--- src/rtl/wb_port_arbiter_pkg.sv ---
// Shared types and widths for the register-file write-port arbiter.
package wb_port_arbiter_pkg;

    localparam int XLEN       = 32;
    localparam int REG_ADDR_W = 5;

    // Which requester owns the register-file write port this cycle.
    typedef enum logic [1:0] {
        WB_SRC_NONE = 2'd0,
        WB_SRC_PIPE = 2'd1,
        WB_SRC_LU   = 2'd2
    } wb_src_e;

    // x0 is hardwired to zero: never written, never pending.
    function automatic logic is_x0(input logic [REG_ADDR_W-1:0] addr);
        return (addr == '0);
    endfunction

endpackage

--- src/rtl/wb_port_arbiter_regf_scoreboard.sv ---
// Per-register pending bits for long-latency destinations.
// Set on issue, clear on commit; a set and clear of the same
// index in one cycle leaves the bit set. x0 is never pending.
module wb_port_arbiter_regf_scoreboard
    import wb_port_arbiter_pkg::*;
#(
    parameter int NUM_REGS = 32
) (
    input  logic                  clk_i,
    input  logic                  rstn_i,
    input  logic                  i_set,
    input  logic [REG_ADDR_W-1:0] i_set_addr,
    input  logic                  i_clr,
    input  logic [REG_ADDR_W-1:0] i_clr_addr,
    input  logic [REG_ADDR_W-1:0] i_rd_addr0,
    input  logic [REG_ADDR_W-1:0] i_rd_addr1,
    input  logic [REG_ADDR_W-1:0] i_rd_addr2,
    output logic                  o_rd_pend0,
    output logic                  o_rd_pend1,
    output logic                  o_rd_pend2,
    output logic [NUM_REGS-1:0]   o_pending
);

    logic [NUM_REGS-1:0] r_pending;
    logic [NUM_REGS-1:0] w_pending_nxt;

    // Next pending vector: apply clear first so a same-index set wins.
    always_comb begin
        w_pending_nxt = r_pending;
        if (i_clr) begin
            w_pending_nxt[i_clr_addr] = 1'b0;
        end
        if (i_set && !is_x0(i_set_addr)) begin
            w_pending_nxt[i_set_addr] = 1'b1;
        end
        w_pending_nxt[0] = 1'b0;
    end

    // Pending state register; reset drops every outstanding destination.
    always_ff @(posedge clk_i or negedge rstn_i) begin
        if (!rstn_i) begin
            r_pending <= '0;
        end else begin
            r_pending <= w_pending_nxt;
        end
    end

    // Three combinational read ports for decode, x0 forced to not-pending.
    always_comb begin
        o_rd_pend0 = !is_x0(i_rd_addr0) && r_pending[i_rd_addr0];
        o_rd_pend1 = !is_x0(i_rd_addr1) && r_pending[i_rd_addr1];
        o_rd_pend2 = !is_x0(i_rd_addr2) && r_pending[i_rd_addr2];
    end

    assign o_pending = r_pending;

endmodule

--- src/rtl/wb_port_arbiter.sv ---
// Register-file write-port arbiter: pipeline writeback has fixed
// priority, long-latency results wait in a one-entry buffer and drain
// into free slots; a starvation counter requests a WB bubble.
module wb_port_arbiter
    import wb_port_arbiter_pkg::*;
#(
    parameter int MAX_WAIT = 4,
    parameter int NUM_REGS = 32
) (
    input  logic                  clk_i,
    input  logic                  rstn_i,
    input  logic                  pipe_write_i,
    input  logic [REG_ADDR_W-1:0] pipe_waddr_i,
    input  logic [XLEN-1:0]       pipe_wdata_i,
    input  logic                  lu_valid_i,
    output logic                  lu_ready_o,
    input  logic [REG_ADDR_W-1:0] lu_waddr_i,
    input  logic [XLEN-1:0]       lu_wdata_i,
    input  logic                  lu_issue_i,
    input  logic [REG_ADDR_W-1:0] lu_issue_rd_i,
    input  logic [REG_ADDR_W-1:0] rs1_addr_i,
    input  logic [REG_ADDR_W-1:0] rs2_addr_i,
    input  logic [REG_ADDR_W-1:0] rd_addr_i,
    output logic                  hazard_o,
    output logic                  pipe_stall_o,
    output logic                  regf_write_o,
    output logic [REG_ADDR_W-1:0] regf_waddr_o,
    output logic [XLEN-1:0]       regf_wdata_o
);

    localparam int CNT_W = $clog2(MAX_WAIT + 1);
    localparam logic [CNT_W-1:0] CNT_MAX = CNT_W'(MAX_WAIT);

    // Holding buffer and starvation state.
    logic                  r_buf_valid;
    logic [REG_ADDR_W-1:0] r_buf_waddr;
    logic [XLEN-1:0]       r_buf_wdata;
    logic [CNT_W-1:0]      r_starve_cnt;

    logic                  w_pipe_slot;
    logic                  w_accept;
    logic                  w_commit;
    wb_src_e               w_src;
    logic                  w_pend_rs1;
    logic                  w_pend_rs2;
    logic                  w_pend_rd;
    logic [NUM_REGS-1:0]   w_pending;

    // A write to x0 is a free slot: it never reaches the register file.
    assign w_pipe_slot = pipe_write_i && !is_x0(pipe_waddr_i);

    // Ready depends only on registered state, so accept and commit never overlap.
    assign lu_ready_o = !r_buf_valid;
    assign w_accept   = lu_valid_i && lu_ready_o;
    assign w_commit   = r_buf_valid && !w_pipe_slot;

    assign pipe_stall_o = (r_starve_cnt == CNT_MAX);

    // Port-mux select: pipeline first, then the buffered result.
    always_comb begin
        w_src = WB_SRC_NONE;
        if (w_pipe_slot) begin
            w_src = WB_SRC_PIPE;
        end else if (r_buf_valid) begin
            w_src = WB_SRC_LU;
        end
    end

    // Drive the register-file write port from the selected source.
    always_comb begin
        regf_write_o = 1'b0;
        regf_waddr_o = '0;
        regf_wdata_o = '0;
        case (w_src)
            WB_SRC_PIPE: begin
                regf_write_o = 1'b1;
                regf_waddr_o = pipe_waddr_i;
                regf_wdata_o = pipe_wdata_i;
            end
            WB_SRC_LU: begin
                regf_write_o = 1'b1;
                regf_waddr_o = r_buf_waddr;
                regf_wdata_o = r_buf_wdata;
            end
            default: begin
                regf_write_o = 1'b0;
            end
        endcase
    end

    // Buffer occupancy: fill on accept, drain on commit.
    always_ff @(posedge clk_i or negedge rstn_i) begin
        if (!rstn_i) begin
            r_buf_valid <= 1'b0;
        end else if (w_accept) begin
            r_buf_valid <= 1'b1;
        end else if (w_commit) begin
            r_buf_valid <= 1'b0;
        end
    end

    // Buffer payload, captured only on accept; no reset needed for data.
    always_ff @(posedge clk_i) begin
        if (w_accept) begin
            r_buf_waddr <= lu_waddr_i;
            r_buf_wdata <= lu_wdata_i;
        end
    end

    // Starvation counter: counts cycles the full buffer loses the port, saturating.
    always_ff @(posedge clk_i or negedge rstn_i) begin
        if (!rstn_i) begin
            r_starve_cnt <= '0;
        end else if (!r_buf_valid || w_commit) begin
            r_starve_cnt <= '0;
        end else if (w_pipe_slot && (r_starve_cnt != CNT_MAX)) begin
            r_starve_cnt <= r_starve_cnt + 1'b1;
        end
    end

    wb_port_arbiter_regf_scoreboard #(
        .NUM_REGS (NUM_REGS)
    ) u_scoreboard (
        .clk_i      (clk_i),
        .rstn_i     (rstn_i),
        .i_set      (lu_issue_i),
        .i_set_addr (lu_issue_rd_i),
        .i_clr      (w_commit),
        .i_clr_addr (r_buf_waddr),
        .i_rd_addr0 (rs1_addr_i),
        .i_rd_addr1 (rs2_addr_i),
        .i_rd_addr2 (rd_addr_i),
        .o_rd_pend0 (w_pend_rs1),
        .o_rd_pend1 (w_pend_rs2),
        .o_rd_pend2 (w_pend_rd),
        .o_pending  (w_pending)
    );

    // No forwarding: decode stalls while any operand is still outstanding.
    assign hazard_o = w_pend_rs1 | w_pend_rs2 | w_pend_rd;

    // The core must leave the WB slot empty whenever a bubble is requested.
    a_stall_no_pipe_write: assert property (
        @(posedge clk_i) disable iff (!rstn_i)
        pipe_stall_o |-> !pipe_write_i
    );

    // Re-issuing to a pending rd is only tolerated when that rd commits the same cycle.
    a_issue_not_pending: assert property (
        @(posedge clk_i) disable iff (!rstn_i)
        (lu_issue_i && !is_x0(lu_issue_rd_i) && w_pending[lu_issue_rd_i])
            |-> (w_commit && (r_buf_waddr == lu_issue_rd_i))
    );

    // The pipeline must never overwrite a register a long-latency op still owns.
    a_pipe_write_not_pending: assert property (
        @(posedge clk_i) disable iff (!rstn_i)
        w_pipe_slot |-> !w_pending[pipe_waddr_i]
    );

endmodule

--- config.mk ---
export PLATFORM = asap7
export DESIGN_NAME = wb_port_arbiter
export DESIGN_NICKNAME = d
export VERILOG_FILES = /design/src/rtl/wb_port_arbiter_pkg.sv /design/src/rtl/wb_port_arbiter_regf_scoreboard.sv /design/src/rtl/wb_port_arbiter.sv
export SDC_FILE = /design/constraint.sdc
export NUM_CORES = 1
export LEC_CHECK = 0
export BUFFER_PORTS_ARGS = -buffer_cell BUFx4_ASAP7_75t_R
export CORE_MARGIN = 1.2
export CORE_UTILIZATION = 30
export CORNER = BC
export CTS_CLUSTER_SIZE = 16
export DETAILED_ROUTE_END_ITERATION = 6
export PLACE_DENSITY_LB_ADDON = 0.15
export SLEW_MARGIN = 10
export SYNTH_ARGS = -nofsm -noshare
export SYNTH_HDL_FRONTEND = slang
export SYNTH_SLANG_ARGS = --single-unit
--- constraint.sdc ---
# times in ps, capacitances in fF
create_clock -name clk_i -period 260 [get_ports clk_i]
set_clock_uncertainty 10 [all_clocks]
set_input_delay 39 -clock clk_i [delete_from_list [all_inputs] [get_ports clk_i]]
set_output_delay 39 -clock clk_i [all_outputs]
set_load 2 [all_outputs]
--- asap7_excerpts/config.mk ---
# Excerpt of asap7/config.mk
# The design's config.mk overrides what is set with ?=.
export DONT_USE_CELLS          = *x1p*_ASAP7* *xp*_ASAP7*
export DONT_USE_CELLS          += SDF* ICG*
export IO_PLACER_H             ?= M4
export IO_PLACER_V             ?= M5
export PLACE_DENSITY ?= 0.60
export MIN_ROUTING_LAYER       ?= M2
export MIN_CLK_ROUTING_LAYER   ?= M4
export MAX_ROUTING_LAYER       ?= M7
--- asap7_excerpts/tech.lef ---
# Excerpt of asap7/lef/asap7_tech_1x_201209.lef
LAYER M1
  TYPE ROUTING ;
  DIRECTION VERTICAL ;
  PITCH 0.036 ;
  WIDTH 0.018 ;
END M1
LAYER M2
  TYPE ROUTING ;
  DIRECTION HORIZONTAL ;
  WIDTH 0.018 ;
  PITCH 0.045 0.036 ;
END M2
LAYER M3
  TYPE ROUTING ;
  DIRECTION VERTICAL ;
  PITCH 0.036 ;
  WIDTH 0.018 ;
END M3
LAYER M4
  TYPE ROUTING ;
  DIRECTION HORIZONTAL ;
  PITCH 0.048 ;
  WIDTH 0.024 ;
END M4
LAYER M5
  TYPE ROUTING ;
  DIRECTION VERTICAL ;
  PITCH 0.048 ;
  WIDTH 0.024 ;
END M5
LAYER M6
  TYPE ROUTING ;
  DIRECTION HORIZONTAL ;
  PITCH 0.064 ;
  WIDTH 0.032 ;
END M6
LAYER M7
  TYPE ROUTING ;
  DIRECTION VERTICAL ;
  PITCH 0.064 ;
  WIDTH 0.032 ;
  TYPE ROUTING ;
  DIRECTION VERTICAL ;
END M7
# Excerpt of asap7/lef/asap7sc7p5t_28_R_1x_220121a.lef
SITE asap7sc7p5t
  CLASS CORE ;
  SIZE 0.054 BY 0.270 ;
END asap7sc7p5t
--- asap7_excerpts/setRC.tcl ---
# Excerpt of asap7/setRC.tcl
# Resistance in kohm and capacitance in fF, per um of wire. Final timing uses extracted values instead.
set_layer_rc -layer M2 -resistance 4.62311E-02 -capacitance 1.84542E-01
set_layer_rc -layer M3 -resistance 3.63251E-02 -capacitance 1.53955E-01
set_layer_rc -layer M4 -resistance 2.03083E-02 -capacitance 1.89434E-01
set_layer_rc -layer M5 -resistance 1.93005E-02 -capacitance 1.71593E-01
set_layer_rc -layer M6 -resistance 1.18619E-02 -capacitance 1.76146E-01
set_layer_rc -layer M7 -resistance 1.25311E-02 -capacitance 1.47030E-01
set_wire_rc -signal -resistance 3.23151E-02 -capacitance 1.73323E-01
set_wire_rc -clock -resistance 5.13971E-02 -capacitance 1.44549E-01
--- asap7_excerpts/cells.lib ---
/* Excerpt of the cell library that the flow read, with its values unchanged. Cells: for some kinds
   of gate, the type with the most total area after synthesis of run 1. Some cells of the worst
   setup path after layout of run 1 are included. Some of that path's arcs have their delay table,
   with only the index points near the path's slews and loads. Further tables are examples, with
   their first few index points only. All files have the units and conditions of the first. Other
   cells, attributes and tables are omitted. */
/* asap7/lib/NLDM/asap7sc7p5t_AO_RVT_FF_nldm_211120.lib.gz */
library (asap7sc7p5t_AO_RVT_FF_nldm_211120) {
  delay_model : table_lookup;
  capacitive_load_unit (1,ff);
  leakage_power_unit : "1pW";
  time_unit : "1ps";
  voltage_unit : "1V";
  nom_temperature : 0;
  nom_voltage : 0.77;
  operating_conditions (PVT_0P77V_0C) {
    process : 1;
    temperature : 0;
    voltage : 0.77;
  }
  lu_table_template (delay_template_7x7_x1) {
    variable_1 : input_net_transition;
    variable_2 : total_output_net_capacitance;
  }
  cell (AO21x1_ASAP7_75t_R) {
    area : 0.08748;
    leakage_power () {
      value : 82.0151;
    }
    pin (Y) {
      direction : output;
      function : "(A1 * A2) + (B)";
      timing () {
        related_pin : "A2";
        timing_sense : positive_unate;
        timing_type : combinational;
        cell_fall (delay_template_7x7_x1) {
          index_1 ("5, 10");
          index_2 ("0.72, 1.44, 2.88");
          values ( \
            "13.5205, 15.6911, 19.4653", \
            "14.8948, 17.0571, 20.8193" \
          );
        }
      }
    }
    pin (A1) {
      direction : input;
      capacitance : 0.620008;
      rise_capacitance : 0.620008;
      fall_capacitance : 0.611597;
    }
    pin (A2) {
      direction : input;
      capacitance : 0.634173;
      rise_capacitance : 0.634173;
      fall_capacitance : 0.634001;
    }
    pin (B) {
      direction : input;
      capacitance : 0.634463;
      rise_capacitance : 0.626818;
      fall_capacitance : 0.634463;
    }
  }
}
/* asap7/lib/NLDM/asap7sc7p5t_INVBUF_RVT_FF_nldm_220122.lib.gz */
library (asap7sc7p5t_INVBUF_RVT_FF_nldm_211120) {
  lu_table_template (delay_template_7x7_x1) {
    variable_1 : input_net_transition;
    variable_2 : total_output_net_capacitance;
  }
  cell (BUFx4f_ASAP7_75t_R) {
    area : 0.11664;
    pin (Y) {
      direction : output;
      function : "A";
      timing () {
        related_pin : "A";
        timing_sense : positive_unate;
        timing_type : combinational;
        cell_fall (delay_template_7x7_x1) {
          index_1 ("5, 10, 20");
          index_2 ("2.88, 5.76");
          values ( \
            "12.8191, 15.0062", \
            "14.5053, 16.6978", \
            "17.5658, 19.7144" \
          );
        }
      }
    }
    pin (A) {
      direction : input;
      capacitance : 1.08995;
      rise_capacitance : 1.08995;
      fall_capacitance : 1.08939;
    }
  }
}
/* asap7/lib/NLDM/asap7sc7p5t_OA_RVT_FF_nldm_211120.lib.gz */
library (asap7sc7p5t_OA_RVT_FF_nldm_211120) {
  cell (OAI21x1_ASAP7_75t_R) {
    area : 0.11664;
    leakage_power () {
      value : 91.5746;
    }
    pin (Y) {
      direction : output;
      function : "(!A1 * !A2) + (!B)";
    }
    pin (A1) {
      direction : input;
      capacitance : 1.23921;
      rise_capacitance : 1.23921;
      fall_capacitance : 1.22492;
    }
    pin (A2) {
      direction : input;
      capacitance : 1.07892;
      rise_capacitance : 1.07761;
      fall_capacitance : 1.07892;
    }
    pin (B) {
      direction : input;
      capacitance : 1.37889;
      rise_capacitance : 1.37827;
      fall_capacitance : 1.37889;
    }
  }
}
/* asap7/lib/NLDM/asap7sc7p5t_SIMPLE_RVT_FF_nldm_211120.lib.gz */
library (asap7sc7p5t_SIMPLE_RVT_FF_nldm_250407) {
  lu_table_template (delay_template_7x7) {
    variable_1 : input_net_transition;
    variable_2 : total_output_net_capacitance;
  }
  cell (NAND2x1_ASAP7_75t_R) {
    area : 0.08748;
    pin (Y) {
      direction : output;
      function : "(!A) + (!B)";
      timing () {
        related_pin : "B";
        timing_sense : negative_unate;
        timing_type : combinational;
        cell_fall (delay_template_7x7) {
          index_1 ("40, 80");
          index_2 ("0.72, 1.44, 2.88");
          values ( \
            "9.01385, 12.2779, 17.3905", \
            "10.4924, 14.7092, 21.5665" \
          );
        }
      }
    }
    pin (A) {
      direction : input;
      capacitance : 1.07898;
      rise_capacitance : 1.07898;
      fall_capacitance : 1.04531;
    }
    pin (B) {
      direction : input;
      capacitance : 1.08055;
      rise_capacitance : 1.07894;
      fall_capacitance : 1.08055;
    }
  }
  cell (OR3x1_ASAP7_75t_R) {
    area : 0.08748;
    pin (Y) {
      direction : output;
      function : "(A) + (B) + (C)";
      timing () {
        related_pin : "C";
        timing_sense : positive_unate;
        timing_type : combinational;
        cell_fall (delay_template_7x7) {
          index_1 ("5, 10");
          index_2 ("0.72, 1.44, 2.88");
          values ( \
            "19.7481, 22.3152, 26.5745", \
            "20.6325, 23.1986, 27.4568" \
          );
        }
      }
    }
    pin (A) {
      direction : input;
      capacitance : 0.653695;
      rise_capacitance : 0.653695;
      fall_capacitance : 0.652467;
    }
    pin (B) {
      direction : input;
      capacitance : 0.613187;
      rise_capacitance : 0.60146;
      fall_capacitance : 0.613187;
    }
    pin (C) {
      direction : input;
      capacitance : 0.646268;
      rise_capacitance : 0.633163;
      fall_capacitance : 0.646268;
    }
  }
}
/* asap7/lib/NLDM/asap7sc7p5t_SEQ_RVT_FF_nldm_220123.lib */
library (asap7sc7p5t_SEQ_RVT_FF_nldm_220123) {
  power_lut_template (passive_power_template_7x1) {
    variable_1 : input_transition_time;
  }
  cell (DFFASRHQNx1_ASAP7_75t_R) {
    area : 0.37908;
    leakage_power () {
      value : 190.671;
    }
    pin (QN) {
      direction : output;
      function : "IQN";
    }
    pin (CLK) {
      direction : input;
      capacitance : 0.503152;
      rise_capacitance : 0.503152;
      fall_capacitance : 0.502958;
      internal_power () {
        when : "(!D * !RESETN * !SETN * !QN)";
        rise_power (passive_power_template_7x1) {
          index_1 ("5, 10, 20");
          values ( \
            "0.3345, 0.32966, 0.324972" \
          );
        }
      }
    }
    pin (D) {
      direction : input;
      capacitance : 0.623429;
      rise_capacitance : 0.623429;
      fall_capacitance : 0.620511;
    }
    pin (RESETN) {
      direction : input;
      capacitance : 0.802909;
      rise_capacitance : 0.802909;
      fall_capacitance : 0.800303;
    }
    pin (SETN) {
      direction : input;
      capacitance : 1.16446;
      rise_capacitance : 1.16211;
      fall_capacitance : 1.16446;
    }
    ff (IQN,IQNN) {
      clear : "!SETN";
      clocked_on : "CLK";
      next_state : "!D";
      preset : "!RESETN";
    }
  }
}
### Use of the excerpt's cells after synthesis of run 1

Cells by type
* DFFASRHQNx1: number 35, area 13.268 um^2
* AO21x1: number 75, area 6.561 um^2
* OAI21x1: number 45, area 5.249 um^2
* NAND2x1: number 44, area 3.849 um^2
* OR3x1: number 26, area 2.274 um^2
* other types (21): number 315, area 35.517 um^2
* total: number 540, area 66.718 um^2

### Worst setup path after layout of run 1, arc by arc

Extracted parasitics: loads include the wires, and delays are computed at the effective capacitance, not at the whole load.

* path kind: reg2out
* clock arrival at the launching flip-flop: 46.9 ps

Arc by arc
* DFFASRHQNx1: timing arc CLK -> QN, edge in and out rise -> rise, wire delay to the input 0.0 ps, input slew 17.4 ps, load capacitance 5.60 fF, arc delay 58.7 ps
* NAND2x1: timing arc B -> Y, edge in and out rise -> fall, wire delay to the input 0.6 ps, input slew 43.9 ps, load capacitance 0.48 fF, arc delay 8.0 ps
* OA211x2: timing arc B -> Y, edge in and out fall -> fall, wire delay to the input 0.0 ps, input slew 11.3 ps, load capacitance 0.68 fF, arc delay 26.0 ps
* OR3x1: timing arc C -> Y, edge in and out fall -> fall, wire delay to the input 0.0 ps, input slew 9.2 ps, load capacitance 0.69 fF, arc delay 20.4 ps
* AO21x1: timing arc A2 -> Y, edge in and out fall -> fall, wire delay to the input 0.0 ps, input slew 8.3 ps, load capacitance 0.59 fF, arc delay 14.0 ps
* AO32x1: timing arc A3 -> Y, edge in and out fall -> fall, wire delay to the input 0.0 ps, input slew 6.4 ps, load capacitance 0.68 fF, arc delay 22.0 ps
* AO221x1: timing arc C -> Y, edge in and out fall -> fall, wire delay to the input 0.1 ps, input slew 8.4 ps, load capacitance 1.16 fF, arc delay 23.3 ps
* BUFx4f: timing arc A -> Y, edge in and out fall -> fall, wire delay to the input 0.1 ps, input slew 10.9 ps, load capacitance 2.14 fF, arc delay 14.2 ps

* data arrival time: 234.6 ps
* data required time: 211.0 ps
* setup slack: -23.6 ps

==> key figures, run 1 <==
Power
  – Logic pwr share: 0.406
  – Clock Power Share: 0.189
  – Flop pwr share: 0.405
  – Pwr dens: 20500 mW/mm^2
  – Power Internal: 1220 uW
  – Worst IR Drop VDD: 5000 uV
  – Sw frac: 0.343
  – Power after layout: 1860 uW
  – NetSw: 639 uW
  – P_leak: 0.0518 uW

Routing
  – Via density: 6.64
  – # DRC: 0
  – Wl on M2: 730 um
  – Post-DR wirelength/cell: 2.14 um
  – Wire length on M4: 189 um
  – Final ANT Viol Nets: 0
  – Pre-antenna DRT Iters: 3
  – Total Wirelength: 1860 um
  – Via count: 5771
  – DR iter-0 viols: 135
  – M3 WL post-DR: 847 um

Yosys
  – Post-Syn Area: 66.7 sq um
  – Synthesis-stage register bit count: 72
  – Ys Warns: 1
  – Syn avg cell area: 0.124 sq um
  – Asr flop ratio synth: 0.486
  – Synth Flop Type: DFFHQNx1
  – Synth unique cells: 26
  – Sequential-to-total area share from yosys stat: 0.361
  – Synth Instances: 540

CTS
  – TritonCTS buffer count: 9
  – CTS tree: built
  – CTS root buffer: BUFx4
  – # clock sinks: 72
  – Skew-Pair Late Insertion Delay: 47 ps
  – H-tree depth: 3
  – Clock buffer depth: 2
  – Clock edge transition at the registers on the reported setup and hold paths: 17 ps

Critical path
  – CP arrival: 235 ps
  – Critical path data required time: 211 ps
  – Worst Path Max Fanout: 4
  – Worst reg2reg path depth: 7
  – Reg-to-reg slack, setup: 57 ps
  – Reg-to-reg critical path startpoint: r_buf_valid
  – Critical Path Sink Type: output port
  – Critical setup path kind: reg2out
  – R2R Path End: u_scoreboard.o_pending[17]
  – Crit start category: flop

Final layout
  – Final nets: 855
  – # diodes: 0
  – Layout fillers: 1108
  – Ratio of cells with drive above 1 in the final layout: 0.414
  – Final core occ: 0.419
  – Layout area overhead: 36.0%
  – Finished Layout Cells: 869

Timing
  – Slew @ Worst Pin: 80.1 ps
  – Worst Setup Slack, final: -23.6 ps
  – Final hold viol count: 0
  – Min Clock Period, post-route: 284 ps
  – Fmax: 3530 MHz
  – Max-slew headroom: 0.750
  – RSZ-0062 raised after global routing: yes
  – Post-route clock period utilization: 1.09
  – Final Max Slew Viols: 0
  – Final Setup Violations: 1

GRT
  – Total global-route track usage: 0.0755
  – First-pass GRT wire length: 2910 um
  – Largest net degree at the start of global routing: 36
  – GR Overflow Total: 0
  – Vias in the first global route: 5575

Min path
  – Hold path start: lu_issue_rd_i[1]
  – Hold endpoint: u_scoreboard.o_pending[31]
  – Worst Hold Path Cells: 2
  – Hold Path Class: in2reg

Floorplan
  – Die area: 300 sq um
  – Die extent in x: 17.3 um
  – Die height: 17.3 um
  – Rows: 54
  – Initial Util: 0.308
  – I/O Pins: 140
  – Core area: 217 sq um

Placement
  – Placed insts: 802
  – IO buf count: 139
  – GPL Wtd Cong: 0.540
  – Dpl hpwl: 1510 um

Run status
  – Status: finished with violations
  – Violated checks: setup timing

Job
  – Max-cap check violation count: 0
[worst max-delay path by stage]
stage	from	slack [ps]	to
2_1_floorplan	rs1_addr_i[0]	18	hazard_o
3_3_place_gp	rs2_addr_i[0]	3	hazard_o
3_5_place_dp	rs2_addr_i[0]	3	hazard_o
4_1_cts	u_scoreboard.o_pending[15]	-25	hazard_o
5_1_grt	u_scoreboard.o_pending[15]	-32	hazard_o
6_report	u_scoreboard.o_pending[21]	-24	hazard_o
[metal layers]
layer	track usage	share of wire
M7	0	0
M5	0.0272	0.050
M6	0	0
M2	0.166	0.39
M4	0.0365	0.10
M3	0.142	0.45
[state kept, by name (all words and copies together), names as in the netlist]
name / cells
u_scoreboard.o_pending: 31
r_buf_waddr: 5
r_buf_wdata: 32
r_buf_valid: 1
r_starve_cnt: 3
[critical path, stage by stage (launching register included)]
cell,delay (ps)
DFFASRHQNx1,59
NAND2x1,8
OA211x2,26
OR3x1,20
AO21x1,14
AO32x1,22
AO221x1,23
BUFx4f,14
[placed cells by master, fill, tap and decap left out]
cell type / instances
BUFx12: 2
AOI22x1: 2
OR5x1: 1
DFFASRHQNx1: 35
OA211x2: 41
AND4x1: 4
BUFx4f: 2
BUFx3: 26
OA33x2: 4
BUFx6f: 4
AOI21x1: 12
DFFHQNx1: 37
OR4x1: 1
NAND2x2: 1
BUFx2: 36
AND2x2: 9
OA21x2: 35
NAND2x1: 44
BUFx4: 147
AO32x1: 10
OR3x1: 26
AO21x1: 75
AND3x1: 29
OAI22x1: 3
NOR2x1: 33
OR2x2: 3
BUFx24: 1
OAI21x1: 45
INVx3: 3
AO221x1: 2
INVx1: 52
XOR2x2: 1
TIEHIx1: 35
[through the flow]
stage	setup WS (ps)	setup TNS, ps	area [sq um]	hold slack, ps
floorplan	17.7	0	68.2	12.1
global placement	2.87	0	84.6	28.8
detailed placement	2.83	0	84.6	29.7
CTS	-25.4	-25.4	90.0	0.661
global route	-31.7	-31.7	90.7	2.43
finish	-23.6	-23.6	90.7	5.00
[layout make-up]
cell class | count | area, sq um | area share
Sequential cell | 72 | 24.1 | 0.265
Timing Repair Buffer | 205 | 19.7 | 0.217
Multi-Input combinational cell | 381 | 37.9 | 0.417
Tap cell | 108 | 3.15 | 0.0347
Inverter | 52 | 2.27 | 0.0251
Clock buffer | 13 | 1.90 | 0.0209
Clock inverter | 3 | 0.219 | 0.00241
Tie cell | 35 | 1.53 | 0.0169
[cells in the mapped netlist (2+ instances only)]
cell type,count,area [sq um]
DFFASRHQNx1,35,13.3
OAI21x1,45,5.25
NOR2x1,33,2.89
OA211x2,41,4.78
OAI22x1,3,0.437
AO21x1,75,6.56
NAND2x1,44,3.85
AO32x1,10,1.17
AND4x1,4,0.408
AOI22x1,2,0.292
OA33x2,4,0.583
AO221x1,2,0.292
BUFx2,34,2.48
DFFHQNx1,37,10.8
OR2x2,3,0.262
AND2x2,9,0.787
OA21x2,35,3.57
OR3x1,26,2.27
AOI21x1,12,1.40
AND3x1,29,2.54
INVx1,52,2.27
[power by group through the flow]
stage               registers, uW  clock network, uW  logic, uW
global placement              774                  0        690
detailed placement            776                  0        693
floorplan                     742                  0        526
global route                  763                371        795
finish                        754                352        757
CTS                           758                357        735
[cell families after synthesis]
group | after synthesis | share of synthesized area
AO/OA/AOI/OAI | 229 | 0.365
AND/OR/NAND/NOR | 151 | 0.200
buffers and inverters | 86 | 0.0712
flip-flops | 72 | 0.361
XOR/XNOR | 1 | 0.00240
other | 1 | 0.000656
[timing repair]
action	in CTS	in global routing
setup buffers	9	7
cloned	0	0
gates resized for setup	1	2
hold endpoints to repair	67	2
hold buffers	34	1
pin swaps	4	1
endpoints found under the setup margin	1	18
(Power assumes the default switching activity.)
==> run 2: changes to the inputs <==
--- a/config.mk
+++ b/config.mk
@@ -12,6 +12,7 @@
 export CTS_CLUSTER_SIZE = 16
 export DETAILED_ROUTE_END_ITERATION = 6
 export PLACE_DENSITY_LB_ADDON = 0.15
+export SETUP_SLACK_MARGIN = 20.0
 export SLEW_MARGIN = 10
 export SYNTH_ARGS = -nofsm -noshare
 export SYNTH_HDL_FRONTEND = slang
==> run 2 against run 1 <==
  * Clock-buffer cell count is 1 lower
  * Combinational power is 6.9% higher
  * Register-to-register slack better by 3 ps
  * Non-clock buffer count is 9 higher
  * Largest power group unchanged
  * Setup slack better by 2.6 ps
  * Sequential power is 2% lower
  * Utilization is 0.96 points higher
  * Maximum frequency is 0.94% higher
  * The run still ends with setup timing unresolved
  * First-iteration DRC count is 14% higher
==> key figures, run 2 (same netlist as run 1, synthesis figures left out) <==
Timing
  – Final Max Slew Viols: 0
  – Fmax: 3560 MHz
  – Max-slew headroom: 0.735
  – Setup TNS: -21.0 ps
  – Worst Setup Slack, final: -21.0 ps
  – RSZ-0062 raised after global routing: yes
  – Min Clock Period, post-route: 281 ps
  – Post-route clock period utilization: 1.08
  – Final hold viol count: 0
  – Slew @ Worst Pin: 84.9 ps
  – Final Setup Violations: 1

CTS
  – CTS root buffer: BUFx4
  – TritonCTS buffer count: 9
  – Skew-Pair Late Insertion Delay: 47 ps
  – H-tree depth: 3
  – CTS tree: built
  – # clock sinks: 72
  – Clock edge transition at the registers on the reported setup and hold paths: 18 ps
  – Clock buffer depth: 2

Final layout
  – Reg with most FFs: r_buf_wdata
  – Most frequent cells in the layout: BUFx4 (117), AO21x1 (75), INVx1 (52)
  – Ratio of cells with drive above 1 in the final layout: 0.421
  – Layout area overhead: 39.1%
  – # diodes: 0
  – Max reg flops: 32
  – Final nets: 864
  – Finished Layout Cells: 878
  – Most common cell after layout, fill and taps aside: BUFx4

Power
  – Sw frac: 0.350
  – P_leak: 0.0537 uW
  – NetSw: 655 uW
  – Pwr dens: 20200 mW/mm^2
  – Power Internal: 1220 uW
  – Logic pwr share: 0.433
  – Clock Power Share: 0.171
  – Flop pwr share: 0.397
  – Worst IR Drop VDD: 4260 uV

Critical path
  – Critical Path Sink Type: output port
  – Critical setup path kind: reg2out
  – Worst-path cell chain: INVx1 -> OA211x2 -> OR3x1 -> AO21x1 -> AO32x1 -> AO221x1 -> BUFx4f
  – CP Buf/Inv Count: 2
  – Setup crit start: u_scoreboard.o_pending[18]
  – CP peak stage delay: 52 ps
  – Crit start category: flop
  – Reg-to-reg critical path startpoint: r_buf_valid
  – CP max stage cell: DFFASRHQNx1
  – Critical path data required time: 211 ps
  – Worst Path Max Fanout: 3
  – CP arrival: 232 ps
  – Cell family with most CP delay: compound AO/OA/AOI/OAI gates

GRT
  – Total global-route track usage: 0.0760
  – Largest net degree at the start of global routing: 36
  – Vias in the first global route: 5511
  – First-pass GRT wire length: 2910 um
  – GR Overflow Total: 0

Floorplan
  – Core area: 217 sq um
  – Die extent in x: 17.3 um
  – Rows: 54
  – Die area: 300 sq um
  – Initial Util: 0.308
  – I/O Pins: 140
  – Die height: 17.3 um

Routing
  – Total Wirelength: 1910 um
  – Via density: 6.66
  – DR iter-0 viols: 154
  – # DRC: 0
  – Pre-antenna DRT Iters: 4
  – Via count: 5844
  – Final ANT Viol Nets: 0
  – Post-DR wirelength/cell: 2.17 um

Placement
  – Placed insts: 798
  – IO buf count: 139
  – GPL Wtd Cong: 0.557
  – Dpl hpwl: 1500 um
  – Pre-CTS WS: 1.55 ps

Min path
  – Hold path start: lu_issue_rd_i[1]
  – Hold Path Class: in2reg

Job
  – Max-cap check violation count: 0

Run status
  – Violated checks: setup timing
  – Status: finished with violations
run 2: layout make-up:
type                       count  area [sq um]
clock inverter                 4         0.292
inverter                      52          2.27
tap                          108          3.15
sequential                    72          24.1
tie                           35          1.53
multi-input combinational    381          37.9
timing repair buffer         214          22.0
fill                        1132           124
clock buffer                  12          1.59
run 2: power groups by stage:
stage	registers, uW	logic, uW	clock network [uW]
final	742	809	320
after global routing	751	846	337
after CTS	746	773	324
after detailed placement	771	699	0
after global placement	770	696	0
after floorplan	742	527	0
run 2: layer usage:
layer,vias to the layer above,routed length [um],GRT usage
M7,-,0,0
M6,0,0,0
M5,0,84,0.0254
M4,77,210,0.0401
M3,326,856,0.139
M2,3111,754,0.170
M1,2330,-,-
run 2: metrics by stage:
stage	util	instance area, sq um	power [uW]	hold WS (ps)
finish	0.429	92.8	1870	3.40
global route	0.429	92.8	1940	0.895
CTS	0.420	90.9	1840	1.91
detailed placement	0.389	84.3	1470	29.2
global placement	0.389	84.3	1470	29.3
floorplan	-	68.2	1270	12.1
run 2: final timing paths:
| path | slack (ps) | depth (start not counted) | to |
|---|---|---|---|
| worst max-delay path | -21 | 7 | hazard_o |
| worst min-delay path | 3 | 2 | u_scoreboard.o_pending[31] |
| worst max register to register | 60 | 6 | u_scoreboard.o_pending[3] |
| worst min register to register | 29 | 1 | u_scoreboard.o_pending[1] |
| max in group asynchronous | 190 | 4 | r_starve_cnt[0] |
| min in group asynchronous | 11 | 3 | r_starve_cnt[1] |
run 2: repair_timing:
item | CTS | global route
pin swaps | 7 | 6
resized for setup | 30 | 19
setup buffers | 15 | 9
hold endpoints to repair | 67 | 0
gates cloned | 0 | 5
endpoints found under the setup margin | 33 | 30
hold buffers | 35 | 0
==> run 3: changes to the inputs <==
--- a/config.mk
+++ b/config.mk
@@ -5,12 +5,14 @@
 export SDC_FILE = /design/constraint.sdc
 export NUM_CORES = 1
 export LEC_CHECK = 0
-export BUFFER_PORTS_ARGS = -buffer_cell BUFx4_ASAP7_75t_R
+export CORE_ASPECT_RATIO = 1.4
 export CORE_MARGIN = 1.2
 export CORE_UTILIZATION = 30
 export CORNER = BC
 export CTS_CLUSTER_SIZE = 16
 export DETAILED_ROUTE_END_ITERATION = 6
+export DONT_BUFFER_PORTS = 1
+export MAX_ROUTING_LAYER = M5
 export PLACE_DENSITY_LB_ADDON = 0.15
 export SETUP_SLACK_MARGIN = 20.0
 export SLEW_MARGIN = 10
==> run 3 against run 2 <==
  * Flip-flop and latch count unchanged
  * Combinational power fell by 16%
  * Non-clock buffer count is 105 lower
  * Global-route usage rose by 1.9 points
  * Wire length down 4.7%
  * Critical endpoint unchanged
  * The run still ends with setup timing unresolved
  * Clock power grew 12%
  * Cell area decreased by 14%
  * Critical path depth fell by 1
==> key figures, run 3 (same netlist as run 1, synthesis figures left out) <==
Run status
  – Status: finished with violations
  – Violated checks: setup timing

Routing
  – DR iter-0 viols: 173
  – Wl on M2: 708 um
  – Post-DR wirelength/cell: 2.29 um
  – Wire length on M4: 162 um
  – Top Metal Used: M5
  – Total Wirelength: 1820 um
  – Final ANT Viol Nets: 0
  – # DRC: 0
  – M3 WL post-DR: 870 um
  – Via density: 6.95
  – Pre-antenna DRT Iters: 4
  – Via count: 5514

Critical path
  – CP peak stage delay: 58 ps
  – CP arrival: 223 ps
  – Critical Path Sink Type: output port
  – Critical setup path kind: reg2out
  – Crit start category: flop
  – Worst Path Max Fanout: 4
  – Worst-path cell chain: NAND2x1 -> OA211x2 -> OA21x2 -> OA21x2 -> AO32x1 -> AO221x1
  – Most frequent CP cell: OA21x2
  – Critical path data required time: 211 ps
  – CP max stage cell: DFFASRHQNx1

Final layout
  – Multi-input gate area: 37.9 sq um
  – Most frequent cells in the layout: BUFx2 (94), AO21x1 (75), INVx1 (52)
  – Reg with most FFs: r_buf_wdata
  – Max reg flops: 32
  – Final core occ: 0.369
  – Final nets: 759
  – Layout area overhead: 19.8%
  – Layout fillers: 1077
  – # diodes: 0
  – Ratio of cells with drive above 1 in the final layout: 0.329
  – FF+latch area: 24.1 sq um
  – Most common cell after layout, fill and taps aside: BUFx2

Floorplan
  – Die extent in x: 15.0 um
  – Rows: 64
  – Die height: 20.0 um
  – Die area: 301 sq um
  – I/O Pins: 140
  – Core area: 216 sq um
  – Initial Util: 0.308

Placement
  – IO buf count: 0
  – GPL Wtd Cong: 0.644
  – Pre-CTS WS: 36.9 ps
  – Dpl hpwl: 1410 um

Timing
  – Post-route clock period utilization: 1.04
  – Worst Setup Slack, final: -11.6 ps
  – Final hold viol count: 0
  – Slew @ Worst Pin: 121 ps
  – Setup TNS: -11.6 ps
  – Min Clock Period, post-route: 272 ps
  – Final Max Slew Viols: 0
  – RSZ-0062 raised after global routing: yes
  – Worst hold margin: 3.02 ps
  – Fmax: 3680 MHz
  – Final Setup Violations: 1
  – Max-slew headroom: 0.621

GRT
  – First-pass GRT wire length: 2770 um
  – Total global-route track usage: 0.0946
  – Vias in the first global route: 5257
  – GR Overflow Total: 0
  – Largest net degree at the start of global routing: 49

CTS
  – Skew-Pair Late Insertion Delay: 47 ps
  – CTS root buffer: BUFx4
  – H-tree depth: 3
  – Clock buffer depth: 2
  – # clock sinks: 72
  – TritonCTS buffer count: 9
  – CTS tree: built
  – Clock edge transition at the registers on the reported setup and hold paths: 18 ps

Power
  – Pwr dens: 22300 mW/mm^2
  – Worst IR Drop VDD: 5280 uV
  – P_leak: 0.0424 uW

Min path
  – Hold Path Class: in2reg

Job
  – Max-cap check violation count: 0
==> run 3: path summary, 6_finish.rpt <==
check	start	endpoint	slack (ps)	cells past startpoint
max in group asynchronous	rstn_i	u_scoreboard.o_pending[22]	202	2
max	u_scoreboard.o_pending[15]	hazard_o	-12	6
max reg2reg	r_buf_valid	u_scoreboard.o_pending[31]	33	7
min	lu_issue_rd_i[4]	u_scoreboard.o_pending[27]	3	2
min in group asynchronous	rstn_i	u_scoreboard.o_pending[10]	8	2
min reg2reg	u_scoreboard.o_pending[2]	u_scoreboard.o_pending[2]	30	1
==> run 3: power by group <==
part / internal, uW / total [uW] / switching (uW) / leakage, uW
clock network: 197 / 357 / 160 / 0.00182
logic: 370 / 677 / 307 / 0.0305
registers: 604 / 751 / 148 / 0.0101
==> run 3: area by class of cell <==
type	count	share of cell area
Inverter	52	0.0285
Sequential cell	72	0.301
Clock inverter	3	0.00310
Tie cell	35	0.0192
Multi-Input combinational cell	381	0.474
Clock buffer	13	0.0237
Timing Repair Buffer	109	0.104
Tap cell	128	0.0467
==> run 3: timing repair <==
item                                   4_1_cts  5_1_grt
pin swaps                                    5        3
hold buffers                                93        0
setup endpoints to repair                    1       24
endpoints found under the hold margin      104        0
resized for setup                            0        2
setup buffers                                8        2
==> run 3: worst max-delay path, delay by kind of cell, from the launching register on <==
family          cells  cell delay, ps
compound gates      5             107
simple gates        1               8
flops               1              58
==> run 3: routing by layer <==
metal | up-vias | global-route usage
M7 | - | -
M1 | 2120 | -
M6 | 0 | -
M5 | 0 | 0.0235
M3 | 358 | 0.144
M4 | 62 | 0.0263
M2 | 2974 | 0.161
==> run 3: metrics by stage <==
step                      total power, uW  cells  instance area [sq um]
after global placement               1320    674                   70.1
after global routing                 1850    793                   79.9
after floorplan                      1270    574                   68.2
after CTS                            1780    791                   79.7
final                                1790    793                   79.9
after detailed placement             1330    674                   70.1
